`src/rtl/uart_tx_frame.sv`:
```
// uart_tx_frame: UART transmitter, one clk cycle per serial bit.
// Frame: start bit, DATA_WIDTH data bits LSB first, optional parity, stop bit(s).
// Optional build macro UART_TX_TWO_STOP_EN: two stop cycles instead of one;
// the next word is accepted only in the second stop cycle.
// TX_OUT and busy are driven straight from flops so the line never glitches.
module uart_tx_frame #(
    parameter int DATA_WIDTH = 8
) (
    input  logic                  clk,
    input  logic                  rst_n,
    input  logic [DATA_WIDTH-1:0] P_DATA,
    input  logic                  Data_Valid,
    input  logic                  PAR_EN,
    input  logic                  PAR_TYP,
    output logic                  TX_OUT,
    output logic                  busy
);

    localparam int CW = $clog2(DATA_WIDTH + 1);

    typedef enum logic [2:0] {
        IDLE   = 3'b000,
        START  = 3'b001,
        DATA   = 3'b011,
        PARITY = 3'b010,
        STOP   = 3'b110
    } state_t;

    state_t                  state_q, state_d;
    logic [DATA_WIDTH-1:0]   shift_q, shift_d;
    logic [CW-1:0]           cnt_q, cnt_d;
    logic                    par_en_q, par_en_d;
    logic                    par_bit_q, par_bit_d;
    logic                    tx_q, tx_d;
    logic                    busy_q, busy_d;
    logic                    stop_last;
    logic                    accept;

`ifdef UART_TX_TWO_STOP_EN
    logic                    stop_q, stop_d;
    // second stop cycle is the only one in which a new word may start
    assign stop_last = stop_q;
`else
    assign stop_last = 1'b1;
`endif

    // State, datapath and line registers; reset abandons any frame in flight
    always_ff @(posedge clk or negedge rst_n) begin
        if (!rst_n) begin
            state_q   <= IDLE;
            shift_q   <= '0;
            cnt_q     <= '0;
            par_en_q  <= 1'b0;
            par_bit_q <= 1'b0;
            tx_q      <= 1'b1;
            busy_q    <= 1'b0;
`ifdef UART_TX_TWO_STOP_EN
            stop_q    <= 1'b0;
`endif
        end else begin
            state_q   <= state_d;
            shift_q   <= shift_d;
            cnt_q     <= cnt_d;
            par_en_q  <= par_en_d;
            par_bit_q <= par_bit_d;
            tx_q      <= tx_d;
            busy_q    <= busy_d;
`ifdef UART_TX_TWO_STOP_EN
            stop_q    <= stop_d;
`endif
        end
    end

    // Next-state logic: each branch decides what the line carries next cycle
    always_comb begin
        state_d   = state_q;
        shift_d   = shift_q;
        cnt_d     = cnt_q;
        par_en_d  = par_en_q;
        par_bit_d = par_bit_q;
        tx_d      = tx_q;
        busy_d    = busy_q;
        accept    = 1'b0;
`ifdef UART_TX_TWO_STOP_EN
        stop_d    = stop_q;
`endif
        case (state_q)
            IDLE: begin
                tx_d   = 1'b1;
                busy_d = 1'b0;
                accept = Data_Valid;
            end
            START: begin
                // start bit is on the line; queue data bit 0
                tx_d    = shift_q[0];
                shift_d = shift_q >> 1;
                cnt_d   = '0;
                state_d = DATA;
            end
            DATA: begin
                if (cnt_q == CW'(DATA_WIDTH - 1)) begin
                    if (par_en_q) begin
                        tx_d    = par_bit_q;
                        state_d = PARITY;
                    end else begin
                        tx_d    = 1'b1;
                        state_d = STOP;
`ifdef UART_TX_TWO_STOP_EN
                        stop_d  = 1'b0;
`endif
                    end
                end else begin
                    tx_d    = shift_q[0];
                    shift_d = shift_q >> 1;
                    cnt_d   = cnt_q + CW'(1);
                end
            end
            PARITY: begin
                tx_d    = 1'b1;
                state_d = STOP;
`ifdef UART_TX_TWO_STOP_EN
                stop_d  = 1'b0;
`endif
            end
            STOP: begin
                if (!stop_last) begin
`ifdef UART_TX_TWO_STOP_EN
                    stop_d = 1'b1;
`endif
                    tx_d   = 1'b1;
                end else if (Data_Valid) begin
                    accept = 1'b1;
                end else begin
                    tx_d    = 1'b1;
                    busy_d  = 1'b0;
                    state_d = IDLE;
                end
            end
            default: begin
                tx_d    = 1'b1;
                busy_d  = 1'b0;
                state_d = IDLE;
            end
        endcase

        // Latch the word and its configuration; the start bit goes out next cycle
        if (accept) begin
            shift_d   = P_DATA;
            par_en_d  = PAR_EN;
            par_bit_d = (^P_DATA) ^ PAR_TYP;
            cnt_d     = '0;
            tx_d      = 1'b0;
            busy_d    = 1'b1;
            state_d   = START;
        end
    end

    assign TX_OUT = tx_q;
    assign busy   = busy_q;

endmodule

```
`config.mk`:
```
export PLATFORM = asap7
export DESIGN_NAME = uart_tx_frame
export DESIGN_NICKNAME = d
export VERILOG_FILES = /design/src/rtl/uart_tx_frame.sv
export SDC_FILE = /design/constraint.sdc
export NUM_CORES = 1
export LEC_CHECK = 0
export BUFFER_PORTS_ARGS = -buffer_cell BUFx3_ASAP7_75t_R
export CAP_MARGIN = 20
export CORE_MARGIN = 1.5
export CORE_UTILIZATION = 57
export CORNER = TC
export DETAILED_ROUTE_END_ITERATION = 8
export PLACE_DENSITY = 0.86
export SLEW_MARGIN = 5
export SYNTH_ARGS = -nofsm -noshare
export SYNTH_HDL_FRONTEND = slang
export SYNTH_SLANG_ARGS = --single-unit
```
`constraint.sdc`:
```
# times in ps, capacitances in fF
create_clock -name clk -period 350 [get_ports clk]
set_input_delay 35 -clock clk [delete_from_list [all_inputs] [get_ports clk]]
set_output_delay 35 -clock clk [all_outputs]
set_load 3 [all_outputs]
```
==> impl_metrics.py, run 1 <==
metrics = {
    "synthesis": {
        "syn-cell-area_sq_um": 15.7,
        "synth-seq-cells": 19,
        "ys_warn_count": 1,
        "synth_common_cells": "DFFASRHQNx1, AO21x1, NAND2x1, NOR2x1",
        "synth_largest_area_cell": "DFFASRHQNx1",
        "synth.top_cell.area_share_pct": 46.0,
        "async_flop_share_pct": 100,
        "synthTopCellsByArea": "DFFASRHQNx1, AO21x1, XNOR2x2",
        "syn_inst": 104,
        "synth.most_common_cell": "DFFASRHQNx1",
        "ys_seq_area_share_pct": 46.0,
        "synthFlopType": "DFFASRHQNx1",
        "syn_avg_cell_area_sq_um": 0.151,
        "synth.distinct_cells": 25,
    },
    "timing": {
        "relSlewSlack_pct": 57.4,
        "slew_viol_final": 0,
        "rsz0062_at_grt": "false",
        "finalClockSkew_ps": 4.26,
        "period_needed_ps": 301,
        "finalHoldViolCount": 0,
        "worst_slack_ps": 48.5,
        "fmax_mhz": 3320,
        "fin_tns_setup_ps": 0,
        "finalSetupViolCount": 0,
        "worstMarginPinSlew_ps": 136,
        "fin_crit_sh_pct": 86.1,
    },
    "run_status": {
        "status": "finished, final reports clean",
    },
    "hold_path": {
        "hold-path-endpoint": "par_en_q$_DFFE_PN0P_",
        "min_from": "PAR_EN",
        "min_path_cells": 2,
        "min_path_type": "in -> reg",
    },
    "floorplan": {
        "core_area_sq_um": 25.2,
        "initial_core_util_pct": 62.2,
        "io_pins": 15,
        "dieArea_sq_um": 67.9,
        "rows": 18,
        "die_x_microns": 8.24,
        "fp.dieH_microns": 8.24,
    },
    "flow_run": {
        "maxCapViolCount": 0,
    },
    "grt": {
        "grt_max_degree": 18,
        "gr-usage-all-layers_pct": 4.89,
        "overflow": 0,
        "grt_pass1_vias": 938,
        "grt_first_pass_wirelength_microns": 424,
    },
    "clocking": {
        "clkLatencyLatePin_ps": 46,
        "cts_buffers": 3,
        "h-tree-depth": 1,
        "cts_sinks": 19,
        "cts_tree": "built",
        "cts_resized": 0,
        "clock_path_buffers": 2,
        "clk_transition_reported_paths_ps": 32,
        "cts_root_buf": "BUFx2",
    },
    "worst_setup_path": {
        "rrSetupSlack_ps": 49,
        "cp-end-kind": "flip-flop",
        "crit_type": "reg -> reg",
        "crit_start": "cnt_q[0]$_DFFE_PN0P_",
        "crit_chain": "NOR3x2 -> AND5x1 -> AO21x1 -> AO22x2",
        "slowest_delay_ps": 87,
        "r2r-start": "cnt_q[0]$_DFFE_PN0P_",
        "ff2ff_path_depth": 4,
        "regToRegEndpoint": "shift_q[7]$_DFFE_PN0P_",
        "cp.required_ps": 379,
        "startpoint_type": "flip-flop",
        "path_max_fanout": 16,
        "cpMaxStageDelayCell": "DFFASRHQNx1",
        "cp.arrival_ps": 330,
    },
    "layout": {
        "stdcell_count": 177,
        "fin_nets": 155,
        "drive_above_1_share_pct": 32.6,
        "seqCellArea_sq_um": 7.20,
        "n_antenna_cell": 0,
        "multiInputGateArea_sq_um": 7.35,
        "num-fill-cells": 124,
        "syn2layout_area_growth_pct": 20.2,
    },
    "place": {
        "place_inst": 169,
        "place_congestion": 0.521,
        "numPortBuffers": 14,
        "place_hpwl_microns": 203,
        "place_ws_ps": 56.0,
    },
    "drt": {
        "drtPass1Iterations": 2,
        "initialDrtViolationCount": 32,
        "post-route-drc-count": 0,
        "vias": 1046,
        "postRouteAntennaNets": 0,
        "wl_microns": 259,
        "wl_per_cell_microns": 1.46,
        "vias_per_cell": 5.91,
    },
    "power_and_ir_drop": {
        "pwr-share-clk_pct": 9.2,
        "combPwrFrac_pct": 51.8,
        "pwr-share-seq_pct": 39.1,
        "total_power_w": 0.000335,
        "p_leak_nw": 11.5,
        "p_sw_w": 0.000131,
        "p_sw_share_pct": 39.1,
        "vdd_drop_max_mv": 8.94,
        "powerDensity_mw_per_mm2": 17800,
        "p_int_w": 0.000204,
    },
}
==> critical path: cells and delay by family (launching register included) <==
kind             cells  cell delay, ps
flip-flops           1              87
AO/OA/AOI/OAI        2             120
AND/OR/NAND/NOR      2              74
==> layout by cell type, fill, tap and decap left out, drive strengths merged <==
cell	instances
AND3	2
DFFASRHQN	19
XOR2	2
AO22	1
TIEHI	19
AND5	1
INV	11
OA21	9
BUF	23
OAI21	2
OR4	1
AND4	1
AO21	15
OAI22	1
NOR2	10
NAND2	11
OR3	3
XNOR2	7
OA211	1
NOR3	1
AOI22	1
==> layout make-up <==
cell class,instances,share of cell area (%)
Multi-Input combinational cell,69,39.0
Sequential cell,19,38.2
Timing Repair Buffer,19,8.51
Tap cell,36,5.57
Tie cell,19,4.41
Inverter,11,2.71
Clock buffer,4,1.55
==> metal layers <==
metal / wire (microns) / share of wire, % / up-vias / track usage, %
M4: 23 / 8.9 / 16 / 1.76
M2: 90 / 35 / 580 / 10.4
M7: 0 / 0 / - / 0
M3: 128 / 49 / 54 / 9.29
M6: 0 / 0 / 0 / 0
M1: - / - / 396 / -
M5: 17 / 6.6 / 0 / 2.58
==> registers in the layout, indices dropped and copies added, names as in the netlist <==
signal,count
par_en_q,1
par_bit_q,1
shift_q,8
TX_OUT,1
cnt_q,4
busy,1
state_q,3
==> what timing repair did <==
item / 4_1_cts / 5_1_grt
setup buffers: 0 / 0
setup endpoints to repair: 0 / 0
endpoints found under the hold margin: 19 / 1
hold buffers: 3 / 1
==> metrics by stage <==
| stage | cell area, sq um | hold slack, ps | utilization (%) |
|---|---|---|---|
| 2_1_floorplan | 16.5 | 8.33 | - |
| 3_3_place_gp | 18.3 | 40.1 | 72.5 |
| 3_5_place_dp | 18.3 | 40.2 | 72.5 |
| 4_1_cts | 18.8 | 2.28 | 74.5 |
| 5_1_grt | 18.8 | 0.143 | 74.8 |
| 6_report | 18.8 | 2.89 | 74.8 |
==> worst max-delay path by stage <==
stage                             end  slack (ps)
4_1_cts        shift_q[7]$_DFFE_PN0P_          51
2_1_floorplan  shift_q[6]$_DFFE_PN0P_          98
3_3_place_gp   shift_q[7]$_DFFE_PN0P_          63
6_report       shift_q[7]$_DFFE_PN0P_          49
5_1_grt        shift_q[7]$_DFFE_PN0P_          43
3_5_place_dp   shift_q[7]$_DFFE_PN0P_          56
==> power groups by stage <==
stage	Clock [W]	Combinational, W	Sequential, W
floorplan	0	0.000170	0.000129
global route	0.0000335	0.000181	0.000133
CTS	0.0000311	0.000173	0.000131
detailed placement	0	0.000172	0.000133
global placement	0	0.000167	0.000132
finish	0.0000307	0.000174	0.000131
==> logic make-up after synthesis <==
logic type	synth area share (%)
and+or+nand+nor	18.4
AOI/OAI and AO/OA	19.3
other	0.279
xor gates and xnor gates	9.21
buffers and inverters	6.88
DFF	46.0
(Power assumes the default switching activity.)
==> run 2, diff against run 1 <==
--- a/config.mk
+++ b/config.mk
@@ -12,6 +12,7 @@
 export CORNER = TC
 export DETAILED_ROUTE_END_ITERATION = 8
 export PLACE_DENSITY = 0.86
+export RECOVER_POWER = 100
 export SLEW_MARGIN = 5
 export SYNTH_ARGS = -nofsm -noshare
 export SYNTH_HDL_FRONTEND = slang
==> impl_metrics.py, run 2 (same netlist as run 1, synthesis figures left out) <==
metrics = {
    "grt": {
        "grt_first_pass_wirelength_microns": 424,
        "grt_max_degree": 18,
        "overflow": 0,
        "grt_pass1_vias": 938,
        "gr-usage-all-layers_pct": 4.89,
    },
    "floorplan": {
        "fp.dieH_microns": 8.24,
        "dieArea_sq_um": 67.9,
        "io_pins": 15,
        "rows": 18,
        "die_x_microns": 8.24,
        "initial_core_util_pct": 62.2,
        "core_area_sq_um": 25.2,
    },
    "worst_setup_path": {
        "cp.required_ps": 379,
        "cpMaxStageDelayCell": "DFFASRHQNx1",
        "cp.arrival_ps": 330,
        "cp-end-kind": "flip-flop",
        "startpoint_type": "flip-flop",
        "crit_chain": "INVx1 -> AND5x1 -> AO21x1 -> AO22x2",
        "path_max_fanout": 16,
        "slowest_delay_ps": 82,
        "crit_type": "reg -> reg",
    },
    "timing": {
        "worst_slack_ps": 49.0,
        "fin_crit_sh_pct": 86.0,
        "fin_tns_setup_ps": 0,
        "relSlewSlack_pct": 57.7,
        "rsz0062_at_grt": "false",
        "finalHoldViolCount": 0,
        "finalClockSkew_ps": 4.11,
        "fmax_mhz": 3320,
        "finalSetupViolCount": 0,
        "slew_viol_final": 0,
        "worstMarginPinSlew_ps": 135,
        "period_needed_ps": 301,
    },
    "place": {
        "place_hpwl_microns": 203,
        "numPortBuffers": 14,
        "place_ws_ps": 56.0,
        "place_congestion": 0.521,
    },
    "layout": {
        "syn2layout_area_growth_pct": 19.7,
        "final_cell_mix": "DFFASRHQNx1, TIEHIx1, AO21x1, BUFx2",
        "largest_register_ffs": 8,
        "fin_nets": 155,
        "drive_above_1_share_pct": 31.9,
        "largest_register": "shift_q",
        "reg.largest.list": "shift_q x8, cnt_q x4, state_q x3",
        "n_antenna_cell": 0,
    },
    "clocking": {
        "cts_sinks": 19,
        "cts_tree": "built",
        "cts_buffers": 3,
        "cts_resized": 0,
        "clkLatencyLatePin_ps": 46,
        "h-tree-depth": 1,
        "clk_transition_reported_paths_ps": 32,
        "cts_root_buf": "BUFx2",
        "clock_path_buffers": 2,
    },
    "hold_path": {
        "min_path_type": "in -> reg",
    },
    "drt": {
        "dr_wl_m4_microns": 23,
        "postRouteAntennaNets": 0,
        "wl_microns": 260,
        "highest_layer": "M5",
        "drtPass1Iterations": 2,
        "wl_per_cell_microns": 1.47,
        "m3_length_microns": 128,
        "vias": 1050,
        "vias_per_cell": 5.93,
        "post-route-drc-count": 0,
        "m2_length_microns": 90,
        "initialDrtViolationCount": 33,
    },
    "flow_run": {
        "maxCapViolCount": 0,
    },
    "power_and_ir_drop": {
        "total_power_w": 0.000333,
        "vdd_drop_max_mv": 8.92,
        "p_leak_nw": 11.3,
        "powerDensity_mw_per_mm2": 17800,
    },
    "run_status": {
        "status": "finished, final reports clean",
    },
}
-- run 2: changes by cell type in the layout (fill, tap and decap cells not counted) --
cell / previous run / this run
BUFx2: 8 / 12
INVx2: 2 / 1
INVx1: 9 / 10
BUFx3: 15 / 11
-- run 2: worst max-delay path, delay by kind of cell (launching register included) --
kind,cells,cell delay (ps)
compound gates,2,119
simple gates,1,49
flops,1,82
buf+inv,1,30
-- run 2: area by class of cell --
cell class / count / area [sq um]
multi-input combinational: 69 / 7.35
sequential: 19 / 7.20
fill: 127 / 6.43
timing repair buffer: 19 / 1.55
tap: 36 / 1.05
tie: 19 / 0.831
inverter: 11 / 0.496
clock buffer: 4 / 0.292
-- run 2: layer usage --
| metal | track usage (%) | up-vias |
|---|---|---|
| M1 | - | 396 |
| M2 | 10.4 | 582 |
| M3 | 9.29 | 56 |
| M4 | 1.76 | 16 |
| M5 | 2.58 | 0 |
| M6 | 0 | 0 |
| M7 | 0 | - |
-- run 2: final timing paths --
kind | from | endpoint | slack, ps | cells past startpoint
hold / removal | PAR_EN | par_en_q$_DFFE_PN0P_ | 3 | 2
setup / recovery | state_q[0]$_DFFE_PN0P_ | shift_q[7]$_DFFE_PN0P_ | 49 | 4
max in group asynchronous | rst_n | cnt_q[1]$_DFFE_PN0P_ | 270 | 4
setup reg to reg | state_q[0]$_DFFE_PN0P_ | shift_q[7]$_DFFE_PN0P_ | 49 | 4
hold reg to reg | cnt_q[2]$_DFFE_PN0P_ | cnt_q[2]$_DFFE_PN0P_ | 66 | 1
min in group asynchronous | rst_n | cnt_q[0]$_DFFE_PN0P_ | 21 | 3
-- run 2: stage by stage --
stage	area [sq um]	cells	utilization, %	hold slack, ps
global placement	18.3	169	72.5	40.1
detailed placement	18.3	169	72.5	40.2
CTS	18.8	176	74.5	2.28
finish	18.8	177	74.5	2.76
floorplan	16.5	122	-	8.33
global route	18.8	177	74.5	0.145
-- run 2: power by group --
part	switching, W	internal, W
Combinational	0.0000826	0.0000890
Clock	0.0000192	0.0000117
Sequential	0.0000290	0.000102
-- run 2: timing repair --
| action | in CTS | in global routing |
|---|---|---|
| endpoints found under the hold margin | 19 | 1 |
| hold buffers | 3 | 1 |
| setup buffers | 0 | 0 |
==> run 3, diff against run 2 <==
--- a/config.mk
+++ b/config.mk
@@ -11,8 +11,9 @@
 export CORE_UTILIZATION = 57
 export CORNER = TC
 export DETAILED_ROUTE_END_ITERATION = 8
-export PLACE_DENSITY = 0.86
+export PLACE_DENSITY = 0.91
 export RECOVER_POWER = 100
+export REMOVE_ABC_BUFFERS = 1
 export SLEW_MARGIN = 5
 export SYNTH_ARGS = -nofsm -noshare
 export SYNTH_HDL_FRONTEND = slang
==> impl_metrics.py, run 3 (same netlist as run 1, synthesis figures left out) <==
metrics = {
    "worst_setup_path": {
        "path_max_fanout": 16,
        "cp-end-kind": "flip-flop",
        "crit_type": "reg -> reg",
        "ff2ff_path_depth": 4,
        "cp.required_ps": 381,
        "cp.arrival_ps": 328,
        "rrSetupSlack_ps": 53,
        "r2r-start": "cnt_q[1]$_DFFE_PN0P_",
        "startpoint_type": "flip-flop",
        "slowest_delay_ps": 86,
        "regToRegEndpoint": "shift_q[7]$_DFFE_PN0P_",
        "cpMaxStageDelayCell": "DFFASRHQNx1",
        "crit_chain": "NOR3x2 -> AND5x1 -> AO21x1 -> AO22x2",
        "crit_start": "cnt_q[1]$_DFFE_PN0P_",
        "crit_end": "shift_q[7]$_DFFE_PN0P_",
    },
    "drt": {
        "wl_microns": 248,
        "postRouteAntennaNets": 0,
        "initialDrtViolationCount": 19,
        "vias": 1006,
        "post-route-drc-count": 0,
        "wl_per_cell_microns": 1.40,
        "drtPass1Iterations": 2,
        "vias_per_cell": 5.68,
    },
    "hold_path": {
        "min_path_type": "in -> reg",
    },
    "timing": {
        "slew_viol_final": 0,
        "period_needed_ps": 297,
        "worstMarginPinSlew_ps": 132,
        "finalClockSkew_ps": 4.38,
        "finalSetupViolCount": 0,
        "relSlewSlack_pct": 58.7,
        "finalHoldViolCount": 0,
        "rsz0062_at_grt": "false",
        "fmax_mhz": 3360,
        "fin_crit_sh_pct": 85.0,
        "fin_tns_setup_ps": 0,
    },
    "floorplan": {
        "io_pins": 15,
        "fp.dieH_microns": 8.24,
        "initial_core_util_pct": 62.2,
        "rows": 18,
        "core_area_sq_um": 25.2,
        "die_x_microns": 8.24,
        "dieArea_sq_um": 67.9,
    },
    "layout": {
        "largest_register": "shift_q",
        "final_cell_mix": "DFFASRHQNx1, TIEHIx1, AO21x1",
        "syn2layout_area_growth_pct": 20.6,
        "n_antenna_cell": 0,
        "fin_nets": 155,
        "fin_util_pct": 75.0,
        "drive_above_1_share_pct": 31.9,
        "num-fill-cells": 123,
        "largest_register_ffs": 8,
        "reg.largest.list": "shift_q x8, cnt_q x4, state_q x3",
    },
    "power_and_ir_drop": {
        "powerDensity_mw_per_mm2": 18100,
        "p_leak_nw": 11.5,
        "pwr-share-clk_pct": 11.9,
        "total_power_w": 0.000342,
        "p_sw_share_pct": 38.3,
        "p_sw_w": 0.000131,
        "combPwrFrac_pct": 49.9,
        "p_int_w": 0.000211,
        "vdd_drop_max_mv": 8.70,
        "pwr-share-seq_pct": 38.2,
    },
    "clocking": {
        "h-tree-depth": 1,
        "clock_path_buffers": 2,
        "cts_setup_buffers": 0,
        "cts_tree": "built",
        "clkLatencyLatePin_ps": 46,
        "cts_root_buf": "BUFx2",
        "clk_transition_reported_paths_ps": 32,
        "cts_sinks": 19,
        "cts_buffers": 3,
    },
    "grt": {
        "grt_max_degree": 21,
        "grt_pass1_vias": 1020,
        "overflow": 0,
        "gr-usage-all-layers_pct": 4.86,
        "grt_first_pass_wirelength_microns": 429,
    },
    "place": {
        "place_congestion": 0.495,
        "place_hpwl_microns": 199,
        "numPortBuffers": 14,
    },
    "flow_run": {
        "maxCapViolCount": 0,
    },
    "run_status": {
        "status": "finished, final reports clean",
    },
}
-- run 3: changes by cell type in the layout (fill, tap and decap cells not counted) --
cell	delta
BUFx2	-1
BUFx10	+1
-- run 3: worst min-delay path by stage --
stage / start / to / slack, ps / cells past startpoint
after floorplan: rst_n / TX_OUT$_DFF_PN1_ / 8 / 0
after global placement: rst_n / cnt_q[0]$_DFFE_PN0P_ / 40 / 1
after detailed placement: rst_n / cnt_q[1]$_DFFE_PN0P_ / 40 / 1
after CTS: P_DATA[7] / shift_q[7]$_DFFE_PN0P_ / 0.6 / 2
after global routing: PAR_EN / par_en_q$_DFFE_PN0P_ / 2 / 2
final: PAR_EN / par_en_q$_DFFE_PN0P_ / 3 / 2
-- run 3: power by group through the flow --
stage	Clock (W)	Combinational, W	Sequential (W)
6_report	0.0000407	0.000171	0.000131
2_1_floorplan	0	0.000149	0.000129
5_1_grt	0.0000425	0.000179	0.000133
3_5_place_dp	0	0.000172	0.000133
4_1_cts	0.0000409	0.000173	0.000131
3_3_place_gp	0	0.000167	0.000132
-- run 3: critical path, delay by kind of cell (launching register included) --
family,cells,cell delay [ps]
simple gates,2,76
compound gates,2,117
flops,1,86
-- run 3: routing by layer --
layer	wire length (microns)	track usage, %
M2	85	9.84
M3	126	9.89
M4	24	1.57
M5	12	2.40
M6	0	0
M7	0	0
-- run 3: timing repair --
action                    4_1_cts  5_1_grt
gates resized for setup         0        0
hold buffers                    3        1
hold endpoints to repair       19        1
-- run 3: per-stage QoR --
step,setup WS [ps],hold slack [ps],area (sq um),cells
2_1_floorplan,72.7,8.33,15.9,118
3_3_place_gp,60.6,40.2,18.3,169
3_5_place_dp,55.1,40.5,18.3,169
4_1_cts,52.7,0.577,18.9,176
5_1_grt,41.8,2.02,18.9,177
6_report,52.6,3.31,18.9,177
-- run 3: final cells by class --
cell class,count,area (sq um),share of cell area [%]
clock buffers,4,0.423,2.24
inverters,11,0.496,2.62
multi-input cells,69,7.35,38.9
flip-flops and latches,19,7.20,38.1
well taps,36,1.05,5.56
tie cells,19,0.831,4.40
repair buffers,19,1.55,8.18
